$ cat config.mk
export PLATFORM = asap7
export DESIGN_NAME = adders_tree
export DESIGN_NICKNAME = d
export VERILOG_FILES = /design/src/rtl/adders_tree.sv
export SDC_FILE = /design/constraint.sdc
export NUM_CORES = 1
export LEC_CHECK = 0
export ABC_CLOCK_PERIOD_IN_PS = 405
export BUFFER_PORTS_ARGS = -buffer_cell BUFx2_ASAP7_75t_R
export CAP_MARGIN = 15
export CORE_ASPECT_RATIO = 0.5
export CORE_MARGIN = 2
export CORE_UTILIZATION = 50
export CORNER = WC
export DETAILED_ROUTE_END_ITERATION = 8
export GPL_TIMING_DRIVEN = 1
export PLACE_DENSITY = 0.77
export SETUP_SLACK_MARGIN = 5.0
export SLEW_MARGIN = 30
export SYNTH_ARGS = -nofsm -noshare
export SYNTH_HDL_FRONTEND = slang
export SYNTH_SLANG_ARGS = --single-unit
export TNS_END_PERCENT = 30
$ cat constraint.sdc
# times in ps, capacitances in fF
create_clock -name clk -period 405 [get_ports clk]
set_clock_uncertainty 15 [all_clocks]
set_input_delay 40.5 -clock clk [delete_from_list [all_inputs] [get_ports clk]]
set_output_delay 40.5 -clock clk [all_outputs]
set_load 5 [all_outputs]
$ cat src/rtl/adders_tree.sv
// Two-stage pipelined adder tree: registers a+b and c+d, then presents
// both partial sums and their total as one registered, valid-qualified set.
module adders_tree #(
  parameter int unsigned WA = 4,
  parameter int unsigned WC = 8
) (
  input  logic          clk,
  input  logic          rst_n,
  input  logic          in_valid,
  input  logic [WA-1:0] a,
  input  logic [WA-1:0] b,
  input  logic [WC-1:0] c,
  input  logic [WC-1:0] d,
  output logic [WA:0]   sum1,
  output logic [WC:0]   sum2,
  output logic [WC+1:0] sum3,
  output logic          out_valid
);

  localparam int unsigned WS1 = WA + 1;
  localparam int unsigned WS2 = WC + 1;
  localparam int unsigned WS3 = WC + 2;

  if (WC < WA) begin : g_bad_widths
    $error("adders_tree: WC must be >= WA");
  end

  logic [WS1-1:0] p1_q;
  logic [WS2-1:0] p2_q;
  logic           v1_q;
  logic [WS1-1:0] sum1_q;
  logic [WS2-1:0] sum2_q;
  logic [WS3-1:0] sum3_q;
  logic           out_valid_q;

  // Stage 1: partial sums, loaded only for qualified samples.
  always_ff @(posedge clk or negedge rst_n) begin
    if (!rst_n) begin
      p1_q <= '0;
      p2_q <= '0;
      v1_q <= 1'b0;
    end else begin
      v1_q <= in_valid;
      if (in_valid) begin
        p1_q <= WS1'(a) + WS1'(b);
        p2_q <= WS2'(c) + WS2'(d);
      end
    end
  end

  // Stage 2: all three results captured together so they never mix samples.
  always_ff @(posedge clk or negedge rst_n) begin
    if (!rst_n) begin
      sum1_q      <= '0;
      sum2_q      <= '0;
      sum3_q      <= '0;
      out_valid_q <= 1'b0;
    end else begin
      out_valid_q <= v1_q;
      if (v1_q) begin
        sum1_q <= p1_q;
        sum2_q <= p2_q;
        sum3_q <= WS3'(p1_q) + WS3'(p2_q);
      end
    end
  end

  assign sum1      = sum1_q;
  assign sum2      = sum2_q;
  assign sum3      = sum3_q;
  assign out_valid = out_valid_q;

endmodule

After elaboration in Yosys (flattened, before gate mapping) --
Cells that the tools add are included.
Word-level totals: bits in registers 40, output and inout port bits 25, input port bits 27
Cells by class: $add $sub $neg 3
Operator list (count):
- adder 5 x 9 -> 10 bit | 1
- adder 8 x 8 -> 9 bit | 1
- adder 4 x 4 -> 5 bit | 1

Longest topological paths before layout --
Gate-level depths: netlist (run 1).
depth after elaboration 1, gate-level depth with buffers 9, depth with buffers taken out 9

Worst setup path before layout (run 1) --
No wires, ideal clock.
path kind reg-to-reg, start reg p1_q[2], end reg sum3_q[6], in the netlist sum3[6], cell stages (with the launch flop) 7, required time 379.4 ps, path buffers 1, setup slack -36.4 ps, setup time 10.6 ps, data arrival time 415.8 ps, path through DFFASRHQNx1 -> OA211x2 -> OR5x2 -> AOI211x1 -> NAND2x1 -> OA211x2 -> BUFx6f
On the way: cells in the longest elaborated chain, start to end 1
Ends and longest elaborated chain:
- start: declaration | RTL line 28 | logic [WS1-1:0] p1_q;
- start signal: assignment | RTL line 45 | p1_q <= WS1'(a) + WS1'(b);
- adder 5 x 9 -> 10 bit | RTL line 63 | sum3_q <= WS3'(p1_q) + WS3'(p2_q);
- end signal: assignment | RTL line 63
- end: declaration | RTL line 33 | logic [WS3-1:0] sum3_q;
No other way between the ends. A chain may end at the register's enable or synchronous reset.

Worst setup path in the final report (run 1) --
start reg p2_q[2], end reg sum3_q[6], in the netlist sum3[6]
On the way: cells in the longest elaborated chain, start to end 1
Ends and longest elaborated chain:
- start: declaration | RTL line 29 | logic [WS2-1:0] p2_q;
- start signal: assignment | RTL line 46 | p2_q <= WS2'(c) + WS2'(d);
- adder 5 x 9 -> 10 bit | RTL line 63
No other way between the ends.

==> impl.org, run 1 <==
** Clock tree
- No sink is reached through more buffers than the 2 on the longest clock path.
- The tree built by TritonCTS fans out to 40 sinks.
- Clock transition at the registers of the reported paths :: 37 ps
- TritonCTS built the clock tree.
- CTS H-tree lvls :: 2
- Clock buffers created by TritonCTS :: 5
- Clock latency on the worst-skew pair, taken at its later pin, is 81 ps.
- The root buffer cell chosen for the clock tree is BUFx4_ASAP7_75t_R.

** Pwr
- Switching part of the total :: 37.01%
- Gate power share :: 45.5%
- Static leakage :: 374.7 nW
- Total Power Consumption :: 0.3097 mW
- Part of the power in the clock network :: 16.3%
- P_int :: 0.1947 mW
- Per report_power, the sequential group accounts for 38.1% of the total.
- Worst voltage drop across the vdd grid :: 0.002750 V
- Power spread over the standard cell area amounts to 7199 nW/um2.
- Switching Power :: 0.1146 mW

** Worst setup path
- Data required time at the worst endpoint :: 464 ps
- The signal on the critical path passes through OA222x2 > OR5x2 > AOI211x1 > BUFx3 > NAND2x1 > OA211x2.
- Launching element type of the critical path :: flip-flop
- CP top delay family :: compound AO/OA/AOI/OAI gates
- Worst setup path class :: reg2reg
- Cell with the largest stage delay on the worst path :: DFFASRHQNx1_ASAP7_75t_R
- Maximum fanout encountered on the critical timing path :: 5
- On the worst path, the slowest cell contributes a delay of 114 ps.
- Crit path launch :: p2_q[2]
- Crit path capture type :: flip-flop
- In this run the critical register-to-register path is launched from p2_q[2].
- Arrival time of data at the critical path endpoint :: 489 ps
- Together, buffers and inverters on the worst path number 1.

** Routing
- M2 Routed Length :: 267 um
- Routed length on M3 :: 267 um
- DR iter-0 viols :: 14
- The first detailed-routing pass took 2 iterations.
- DRC violation count after routing :: 0
- Final wirelength :: 631 um
- After detailed routing, the average wire length per cell comes to 1.597 um.
- Summed over all nets, wire length on M4 after detailed routing comes to 66 um.
- Count of nets left with antenna violations after detail routing :: 0
- Via Count :: 2312
- Vias per cell :: 5.853

** STA
- Setup repair after global routing could not meet its margin everywhere.
- Tightest slew margin relative to the limit :: 36.67%
- Tightest hold margin :: 9.608 ps
- Shortest period the worst path allows :: 429.7 ps
- The worst path uses 106.1% of the clock period.
- Least-Margin Pin Slew :: 202.7 ps
- Number of failing setup endpoints in the final timing report :: 5
- After layout, the worst setup slack is -24.67 ps.
- Final hold viol count :: 0
- FMAX :: 2327 MHz
- The count of final max-slew check failures was 0.

** Place
- Gp weighted congestion :: 0.5377
- The wire-length estimate of the detail-placed layout is 518.6 um.
- Number of placed instances, taps included :: 381
- Area after DPL :: 41.73 um2
- Buffers placed on the I/O ports in this run total 51.

** Status
- The checks that failed: negative setup slack.
- The run finished, with violations left.

** Floorplan
- The die covers 154.2 um2.
- Die Ht :: 9.837 um
- For this design the top-level I/O count stands at 52.
- Starting Density :: 51.76%
- The floorplan step set the die width to 15.67 um.
- The floorplan has 21 rows.
- Std-Cell Core Area :: 65.83 um2

** Yosys
- For this run, the leading register cell type out of synthesis is DFFASRHQNx1_ASAP7_75t_R.
- Share of the synthesized area in the top cell type :: 44.50%
- Number of warning messages in the yosys log :: 1
- Yosys instantiated no cell more often than INVx1_ASAP7_75t_R.
- Cell type contributing the most total cell area after synthesis :: DFFASRHQNx1_ASAP7_75t_R
- The synthesized netlist contains 31 unique library cells.
- In this run, synthesis produced a sequential element count of 40.
- Synth area leaders :: DFFASRHQNx1_ASAP7_75t_R, OA21x2_ASAP7_75t_R, NAND2x1_ASAP7_75t_R
- Synthesis produced 234 cells.
- Combined area of all synthesized cells :: 34.07 um2
- In the synthesized netlist, the cells that appear most often are INVx1_ASAP7_75t_R, DFFASRHQNx1_ASAP7_75t_R, NAND2x1_ASAP7_75t_R.
- Portion of the post-synthesis area used by sequential elements :: 44.50%
- In the synthesized netlist the async set-or-reset flop fraction comes to 100.0%.
- Synthesized area per cell :: 0.1456 um2

** Global routing
- Entering global routing, the biggest net connects 41 pins.
- Overall fraction of global-route tracks in use :: 5.072%
- The via count of the first global-routing pass came to 2186.
- Wire length of the first global-routing pass :: 1.038 mm
- For this run the aggregate overflow at the end of global routing stands at 0.

** Finish
- The finished cells cover 43.03 um2.
- Of the cells placed in the final design, the portion with a size suffix greater than 1 is 46.74%.
- Layout area overhead :: 26.27%
- In the final design database the tool counted 385 nets.
- Count of inserted antenna diode cells :: 0
- Final cell utilization of the core :: 65.36%
- Number of standard cells in the final layout excluding fillers :: 395

** Run
- The tool flagged a number of max-cap violations equal to 0.

** Worst hold path
- Worst Hold Launch :: a[3]
- Worst min-delay path category :: in2reg
[metrics by stage]
step	setup slack, ps	TNS (ps)
2_1_floorplan	-27.59	-76.57
3_5_place_dp	-27.18	-114.6
6_report	-24.67	-80.49
4_1_cts	-23.00	-72.61
3_3_place_gp	-22.73	-78.64
5_1_grt	-35.63	-130.7
[area by class of cell]
| cell class | instances | area [um2] |
|---|---|---|
| clock buffers | 5 | 0.5103 |
| clock inverters | 3 | 0.2187 |
| fillers | 350 | 22.80 |
| inverters | 41 | 1.808 |
| multi-input cells | 141 | 16.15 |
| flip-flops and latches | 40 | 15.16 |
| well taps | 42 | 1.225 |
| tie cells | 40 | 1.750 |
| repair buffers | 83 | 6.197 |
[cell families after synthesis]
logic type / after synthesis / synth area share (%)
other cells: 1 / 0.1284
xor+xnor: 18 / 8.558
compound gates: 55 / 18.31
flops: 40 / 44.50
fa+ha+maj: 12 / 5.905
buf+inv: 52 / 7.959
simple gates: 56 / 14.63
[worst register-to-register path, delay by kind of cell, from the launching register on]
kind            cells  stage delay, ps
compound gates      3             156
buf+inv             1              40
flops               1             114
simple gates        2              99
[state kept, by name, summed over array words and instances (netlist names)]
| name | cells |
|---|---|
| p2_q | 9 |
| sum3 | 10 |
| p1_q | 5 |
| sum2 | 9 |
| v1_q | 1 |
| out_valid | 1 |
| sum1 | 5 |
[routing by layer]
metal  global-route usage, %  up-vias  share of wire (%)
M1                         -      920                  -
M2                     12.05     1240                 42
M3                     8.652      123                 42
M4                     2.340       29                 10
M5                     2.024        0                4.8
M6                         0        0                  0
M7                         0        -                  0
[power groups by stage]
stage	registers [mW]	logic, mW	clock network [mW]
2_1_floorplan	0.119	0.106	0
3_3_place_gp	0.120	0.138	0
3_5_place_dp	0.121	0.140	0
4_1_cts	0.118	0.142	0.0517
5_1_grt	0.119	0.148	0.0542
6_report	0.118	0.141	0.0506
[path summary, 6_finish.rpt]
check | endpoint | slack (ps) | cells after the start
max in group asynchronous | sum3[2] | 329 | 4
worst min register to register | sum3[4] | 85 | 2
worst min-delay path | p1_q[3] | 10 | 4
worst max register to register | sum3[6] | -25 | 6
worst max-delay path | sum3[6] | -25 | 6
min in group asynchronous | sum1[4] | 10 | 4
[layout by cell type, fill, tap and decap left out]
| master | instances |
|---|---|
| BUFx2_ASAP7_75t_R | 77 |
| INVx1_ASAP7_75t_R | 40 |
| DFFASRHQNx1_ASAP7_75t_R | 40 |
| TIEHIx1_ASAP7_75t_R | 40 |
| NAND2x1_ASAP7_75t_R | 28 |
| OA21x2_ASAP7_75t_R | 27 |
| XNOR2x2_ASAP7_75t_R | 11 |
| AO21x1_ASAP7_75t_R | 11 |
| AND2x2_ASAP7_75t_R | 10 |
| NOR2x1_ASAP7_75t_R | 7 |
| OR2x2_ASAP7_75t_R | 6 |
| MAJx2_ASAP7_75t_R | 6 |
| FAx1_ASAP7_75t_R | 6 |
| XOR2x2_ASAP7_75t_R | 5 |
| BUFx4_ASAP7_75t_R | 5 |
| BUFx3_ASAP7_75t_R | 5 |
| AOI211x1_ASAP7_75t_R | 4 |
| OA211x2_ASAP7_75t_R | 3 |
| AND4x1_ASAP7_75t_R | 3 |
| INVx3_ASAP7_75t_R | 3 |
| XNOR2x1_ASAP7_75t_R | 2 |
| OAI21x1_ASAP7_75t_R | 2 |
| INVx2_ASAP7_75t_R | 1 |
| OA222x2_ASAP7_75t_R | 1 |
| OR5x2_ASAP7_75t_R | 1 |
| AO21x2_ASAP7_75t_R | 1 |
| AOI21x1_ASAP7_75t_R | 1 |
| OR3x1_ASAP7_75t_R | 1 |
| AO211x2_ASAP7_75t_R | 1 |
| AOI221x1_ASAP7_75t_R | 1 |
| AO221x1_ASAP7_75t_R | 1 |
| OA22x2_ASAP7_75t_R | 1 |
| AO32x1_ASAP7_75t_R | 1 |
| BUFx6f_ASAP7_75t_R | 1 |
[timing repair]
action,CTS,global route
pin swaps,5,7
hold endpoints to repair,40,1
hold buffers,3,1
setup endpoints to repair,7,7
setup buffers,1,1
(Power assumes the default switching activity.)
==> run 2, diff against run 1 <==
--- a/config.mk
+++ b/config.mk
@@ -10,12 +10,12 @@
 export CAP_MARGIN = 15
 export CORE_ASPECT_RATIO = 0.5
 export CORE_MARGIN = 2
-export CORE_UTILIZATION = 50
+export CORE_UTILIZATION = 30
 export CORNER = WC
 export DETAILED_ROUTE_END_ITERATION = 8
 export GPL_TIMING_DRIVEN = 1
-export PLACE_DENSITY = 0.77
 export SETUP_SLACK_MARGIN = 5.0
+export SKIP_LAST_GASP = 1
 export SLEW_MARGIN = 30
 export SYNTH_ARGS = -nofsm -noshare
 export SYNTH_HDL_FRONTEND = slang
==> run 2 against run 1 <==
Compared with the run above:
- largest cell class unchanged
- power grew 0.78%
- the flow finishes with violations (negative hold slack, negative setup slack)
- sequential share of layout area shrank 0.49 points
- largest power group unchanged
- setup slack gained 1.8 ps
- count of clock-buffer cells in the layout is the same
- cell area grew 1.4%
==> impl.org, run 2 (synthesis results as in run 1) <==
** Status
- Outcome :: finished with violations
- The checks that failed: negative hold slack, negative setup slack.

** Routing
- After detailed routing, the average wire length per cell comes to 1.681 um.
- The pre-antenna-repair detailed-routing pass consisted of 4 iterations.
- Via Count :: 2364
- In this run the remaining antenna-violating nets after routing total 0.
- After detailed routing, the total wire length is 691 um.
- In the routed layout, each cell is associated on average with a via count of 5.752.
- DR iter-0 viols :: 107
- DRC violation count after routing :: 0

** Worst setup path
- Along the worst path, the maximum fanout reaches 4.
- Max incr delay on CP :: 110 ps
- Launching element type of the critical path :: flip-flop
- The slowest stage of the critical path is the DFFASRHQNx1_ASAP7_75t_R cell.
- Data required time at the worst endpoint :: 444 ps
- The critical path in this run is classified as reg2reg.
- Arrival time of data at the critical path endpoint :: 467 ps
- Cell breakdown of the critical path :: OA222x2 > OR5x2 > AOI211x1 > XNOR2x2 > AO21x2
- Crit path capture type :: flip-flop

** Clock tree
- Counting every sink on the clock net gives 40.
- The number of clock buffers added by TritonCTS is 5.
- CTS built an H-tree with a depth of 2.
- Clock tree synthesis selected as its root buffer the cell BUFx4_ASAP7_75t_R.
- Clock transition at the registers of the reported paths :: 38 ps
- The clock reaches the later pin of the worst-skew pair after 82 ps.
- Bufs on Longest Clock Path :: 2
- TritonCTS built the clock tree.

** Pwr
- Pwr Density :: 7153 nW/um2
- Worst voltage drop across the vdd grid :: 0.001949 V
- Summed over all cells, the static leakage comes to 376.5 nW.
- The completed layout was analyzed and its total power is 0.3122 mW.

** Place
- The wire-length estimate of the detail-placed layout is 574.1 um.
- Number of placed instances, taps included :: 396
- Number of port buffers :: 51
- The congestion estimate from routability-driven global placement came to 0.5544.
- Prior to clock tree synthesis, the placed netlist has a worst setup slack of -27.47 ps.

** Run
- Across the run, the number of max-cap violations was 0.

** Floorplan
- 52 I/O pins were placed.
- Starting Density :: 31.13%
- The die covers 220.0 um2.
- Width of the chip :: 19.07 um
- Site Rows :: 27
- Die Ht :: 11.54 um
- Std-Cell Core Area :: 109.4 um2

** Finish
- Most common cell after layout, fill and taps aside :: BUFx2_ASAP7_75t_R
- Number of fillers in the final layout :: 551
- Number of nets in the layout :: 389
- Summing all flip-flop and latch instances after layout gives 15.16 um2.
- Compared with the post-synthesis result, the final layout area differs by 28.07%.
- The multi-input combinational cells in the finished layout cover a total of 16.21 um2.
- The register with the most flip-flops in the layout has 10 of them.
- The post-route netlist has 47.34% of its cells at a drive strength greater than 1.
- Count of inserted antenna diode cells :: 0
- Number of standard cells in the final layout excluding fillers :: 411
- In the layout the commonest cells are BUFx2_ASAP7_75t_R, INVx1_ASAP7_75t_R, DFFASRHQNx1_ASAP7_75t_R, TIEHIx1_ASAP7_75t_R, NAND2x1_ASAP7_75t_R.

** STA
- Least-Margin Pin Slew :: 205.6 ps
- The worst path uses 105.7% of the clock period.
- Final-report max-slew violation count :: 0
- Tightest slew margin relative to the limit :: 35.76%
- Unrepaired setup endpoints after global routing :: yes
- Tightest hold margin :: -1.474 ps
- After routing, the total negative slack on setup checks comes to -58.37 ps.
- For this run, the top clock speed supported by timing is 2337 MHz.
- Worst setup slack after layout :: -22.90 ps
- The number of endpoints with negative hold slack in the final report was 2.
- Number of failing setup endpoints in the final timing report :: 5
- Shortest period the worst path allows :: 427.9 ps

** Global routing
- Across every metal layer, demand over resource in global routing totals 3.860%.
- Wire length of the first global-routing pass :: 1.108 mm
- For this run the aggregate overflow at the end of global routing stands at 0.
- Pin count of the biggest net entering global routing :: 33
- The via count of the first global-routing pass came to 2263.

** Worst hold path
- Worst min-delay path category :: in2async
## run 2: worst paths after layout
path | from | to | slack [ps] | cells past startpoint
hold reg to reg | sum2[0] | sum2[0] | 85 | 2
min in group clk | a[2] | p1_q[2] | 11 | 4
max in group asynchronous | rst_n | sum3[6] | 335 | 3
setup reg to reg | p2_q[2] | sum3[7] | -23 | 5
hold / removal | rst_n | p2_q[2] | -1 | 3
setup / recovery | p2_q[2] | sum3[7] | -23 | 5
## run 2: area by class of cell
type | instances | area share, %
tie cells | 40 | 4.009
repair buffers | 87 | 14.70
flip-flops and latches | 40 | 34.75
clock buffers | 5 | 1.169
inverters | 41 | 4.110
multi-input cells | 141 | 37.15
well taps | 54 | 3.608
clock inverters | 3 | 0.5012
## run 2: timing repair
item | 4_1_cts | 5_1_grt
hold buffers | 3 | 0
endpoints found under the hold margin | 19 | 0
endpoints found under the setup margin | 7 | 7
gates resized for setup | 1 | 0
cloned | 0 | 0
pin swaps | 3 | 1
setup buffers | 4 | 0
## run 2: per-layer routing
metal / track usage [%] / routed length [um]
M2: 8.497 / 279
M3: 7.514 / 318
M4: 1.182 / 51
M5: 1.601 / 41
M6: 0 / 0
M7: 0 / 0
## run 2: worst max-delay path, delay by kind of cell (launching register included)
kind,cells,cell delay [ps]
compound gates,3,135
flops,1,110
xor+xnor,1,52
simple gates,1,87
## run 2: through the flow
| stage | util [%] | area, um2 |
|---|---|---|
| CTS | 39.87 | 43.64 |
| global route | 39.87 | 43.64 |
| global placement | 38.68 | 42.33 |
| detailed placement | 38.68 | 42.33 |
| floorplan | - | 35.78 |
| finish | 39.87 | 43.64 |
## run 2: power breakdown
part / internal, mW / switching (mW) / leakage, nW
Combinational: 0.0700 / 0.0728 / 262
Clock: 0.0199 / 0.0311 / 11.4
Sequential: 0.105 / 0.0124 / 103
==> run 3, diff against run 2 <==
--- a/config.mk
+++ b/config.mk
@@ -14,6 +14,7 @@
 export CORNER = WC
 export DETAILED_ROUTE_END_ITERATION = 8
 export GPL_TIMING_DRIVEN = 1
+export PLACE_DENSITY_LB_ADDON = 0.2
 export SETUP_SLACK_MARGIN = 5.0
 export SKIP_LAST_GASP = 1
 export SLEW_MARGIN = 30
==> run 3 against run 2 <==
Compared with the run above:
- the run ends with negative setup slack unresolved
- cell count fell by 0.97%
- die area is the same
- critical path depth unchanged
- non-clock buffer count decreased by 3
- combinational power hardly changed
- sequential share of layout area increased by 0.21 points
- sequential power is essentially flat
- critical path type unchanged
- largest cell class unchanged
- global-route usage about the same
==> impl.org, run 3 (synthesis results as in run 1) <==
** Run
- Max-cap violations in this run came to 0.

** STA
- The number of endpoints with negative hold slack in the final report was 0.
- Final-report max-slew violation count :: 0
- On the final layout, the worst hold slack is 1.411 ps.
- Timing would allow up to 2375 MHz.
- Final worst path period share :: 104.0%
- The routed design could run at a clock period as short as 421.1 ps.
- Unrepaired setup endpoints after global routing :: yes
- Accumulated negative setup slack :: -37.32 ps
- Tightest slew margin relative to the limit :: 36.94%
- Least-Margin Pin Slew :: 201.8 ps
- Number of failing setup endpoints in the final timing report :: 3
- Setup slack on the critical path of the routed design comes to -16.08 ps.

** Global routing
- The first global-routing pass estimated 1.105 mm of wire.
- Final global-route overflow total :: 0
- Global routing consumed, over all layers together, 3.847% of the routing resources.
- The via count of the first global-routing pass is 2205.
- Entering global routing, the biggest net connects 33 pins.

** Finish
- Flip-flop count of the largest register after layout :: 10
- The library cell used most frequently in the layout, excluding fill and tap cells, is BUFx2_ASAP7_75t_R.
- Once layout is complete, the cells apart from fillers number 407.
- Count of inserted antenna diode cells :: 0
- Number of fillers in the final layout :: 586
- Layout cell share with drive strength beyond 1 :: 46.46%
- Final cell utilization of the core :: 39.64%
- Number of nets in the layout :: 386
- Layout area overhead :: 27.30%
- Commonest cells after routing, fill and taps aside :: BUFx2_ASAP7_75t_R, INVx1_ASAP7_75t_R, DFFASRHQNx1_ASAP7_75t_R, TIEHIx1_ASAP7_75t_R, NAND2x1_ASAP7_75t_R
- The sequential cells in the finished layout cover a total of 15.16 um2.
- Multi-input gate area in the final layout :: 16.15 um2

** Routing
- DRC violation count after routing :: 0
- Length of the first detailed-routing pass in iterations :: 2
- Count of nets left with antenna violations after detail routing :: 0
- The routed layout has 2319 vias.
- Final wirelength :: 687 um
- Vias per cell :: 5.698
- After detailed routing, the average wire length per cell comes to 1.688 um.
- DR iter-0 viols :: 60

** Pwr
- IR analysis of the VDD net gives a maximum drop of 0.002079 V.
- Static leakage :: 372.9 nW
- Pwr Density :: 7249 nW/um2

** Worst setup path
- Together, buffers and inverters on the worst path number 0.
- The most critical setup path has its endpoint at sum3[7].
- Worst setup path class :: reg2reg
- The most critical setup path has its startpoint at p2_q[0].
- Setup slack, reg-to-reg :: -16 ps
- STA classifies the critical path startpoint as a flip-flop.
- Crit path capture type :: flip-flop
- Critical R2R Capture :: sum3[7]
- CP top delay family :: compound AO/OA/AOI/OAI gates
- Traced cell by cell, the critical path runs through OA222x2 > OR5x2 > AOI211x1 > XNOR2x2 > AO21x2.
- Data required time at the worst endpoint :: 442 ps
- The startpoint identified for the worst register-to-register timing path is p2_q[0].
- The largest single stage delay on the critical path is 109 ps.
- Measured in cells, the most critical reg-to-reg path has a length of 5.
- Arrival time of data at the critical path endpoint :: 458 ps
- Maximum fanout encountered on the critical timing path :: 3
- The slowest stage of the critical path belongs to the cell DFFASRHQNx1_ASAP7_75t_R.
- Critical path depth :: 5

** Clock tree
- TritonCTS Sinks :: 40
- Bufs on Longest Clock Path :: 2
- Post-CTS resize count :: 0
- TritonCTS clock tree :: done
- Clock tree synthesis inserted a total of 5 buffers.
- Clock transition at the registers of the reported paths :: 34 ps
- CTS H-tree lvls :: 2
- Insertion delay of the later-clocked pin in the worst-skew pair :: 79 ps
- The cell sitting at the root of the clock tree is a BUFx4_ASAP7_75t_R.

** Place
- Once detailed placement completed, the half-perimeter wirelength came to 567.3 um.
- Counting tap cells, the placed design contains a total of 396 instances.
- Post-place setup slack :: -25.85 ps
- Number of port buffers :: 51
- Gp weighted congestion :: 0.5440

** Floorplan
- Std-Cell Core Area :: 109.4 um2
- The initial utilization of the core area, before any placement, comes to 31.13%.
- 52 I/O pins were placed.
- Site Rows :: 27
- Die Ht :: 11.54 um
- Width of the chip :: 19.07 um
- Total Die Area :: 220.0 um2

** Status
- The checks that failed: negative setup slack.
- Outcome :: finished with violations

** Worst hold path
- Worst min-delay path category :: in2async
-- run 3: cell types whose count changed in the layout (fill, tap and decap cells not counted) --
cell,change
NOR2x1_ASAP7_75t_R,+1
INVx3_ASAP7_75t_R,-3
BUFx10_ASAP7_75t_R,+1
BUFx2_ASAP7_75t_R,+1
NOR2x2_ASAP7_75t_R,-1
BUFx3_ASAP7_75t_R,-3
-- run 3: power by group --
| group | internal [mW] | switching (mW) | total, mW |
|---|---|---|---|
| Clock | 0.0274 | 0.0279 | 0.0553 |
| Sequential | 0.106 | 0.0115 | 0.117 |
| Combinational | 0.0691 | 0.0726 | 0.142 |
-- run 3: layer usage --
metal / GRT usage [%] / vias up / wire (um)
M6: 0 / 0 / 0
M1: - / 920 / -
M2: 9.507 / 1285 / 323
M3: 6.587 / 79 / 285
M7: 0 / - / 0
M4: 1.517 / 35 / 49
M5: 1.252 / 0 / 28
-- run 3: repair_timing --
| action | CTS | global route |
|---|---|---|
| hold buffers | 2 | 0 |
| setup endpoints to repair | 4 | 7 |
| endpoints found under the hold margin | 17 | 0 |
| setup buffers | 1 | 1 |
-- run 3: worst min-delay path by stage --
stage	startpoint	to	slack [ps]
finish	rst_n	v1_q	1
CTS	rst_n	sum3[4]	4
detailed placement	rst_n	sum3[8]	51
global placement	rst_n	sum3[8]	49
global route	rst_n	v1_q	4
floorplan	rst_n	out_valid	-3
-- run 3: per-stage QoR --
step           power, mW  instance area [um2]
2_1_floorplan     0.2249                35.78
5_1_grt           0.3277                43.38
3_5_place_dp      0.2624                42.30
3_3_place_gp      0.2616                42.30
4_1_cts           0.3177                43.30
6_report          0.3144                43.38
-- run 3: area by class of cell --
type,instances,area share (%)
tap,54,3.630
sequential,40,34.96
timing repair buffer,84,14.18
tie,40,4.034
inverter,41,4.134
clock buffer,7,1.815
multi-input combinational,141,37.24
-- run 3: worst register-to-register path, stage by stage (launching register included) --
cell                     delay [ps]
DFFASRHQNx1_ASAP7_75t_R         109
OA222x2_ASAP7_75t_R              58
OR5x2_ASAP7_75t_R                87
AOI211x1_ASAP7_75t_R             44
XNOR2x2_ASAP7_75t_R              52
AO21x2_ASAP7_75t_R               30
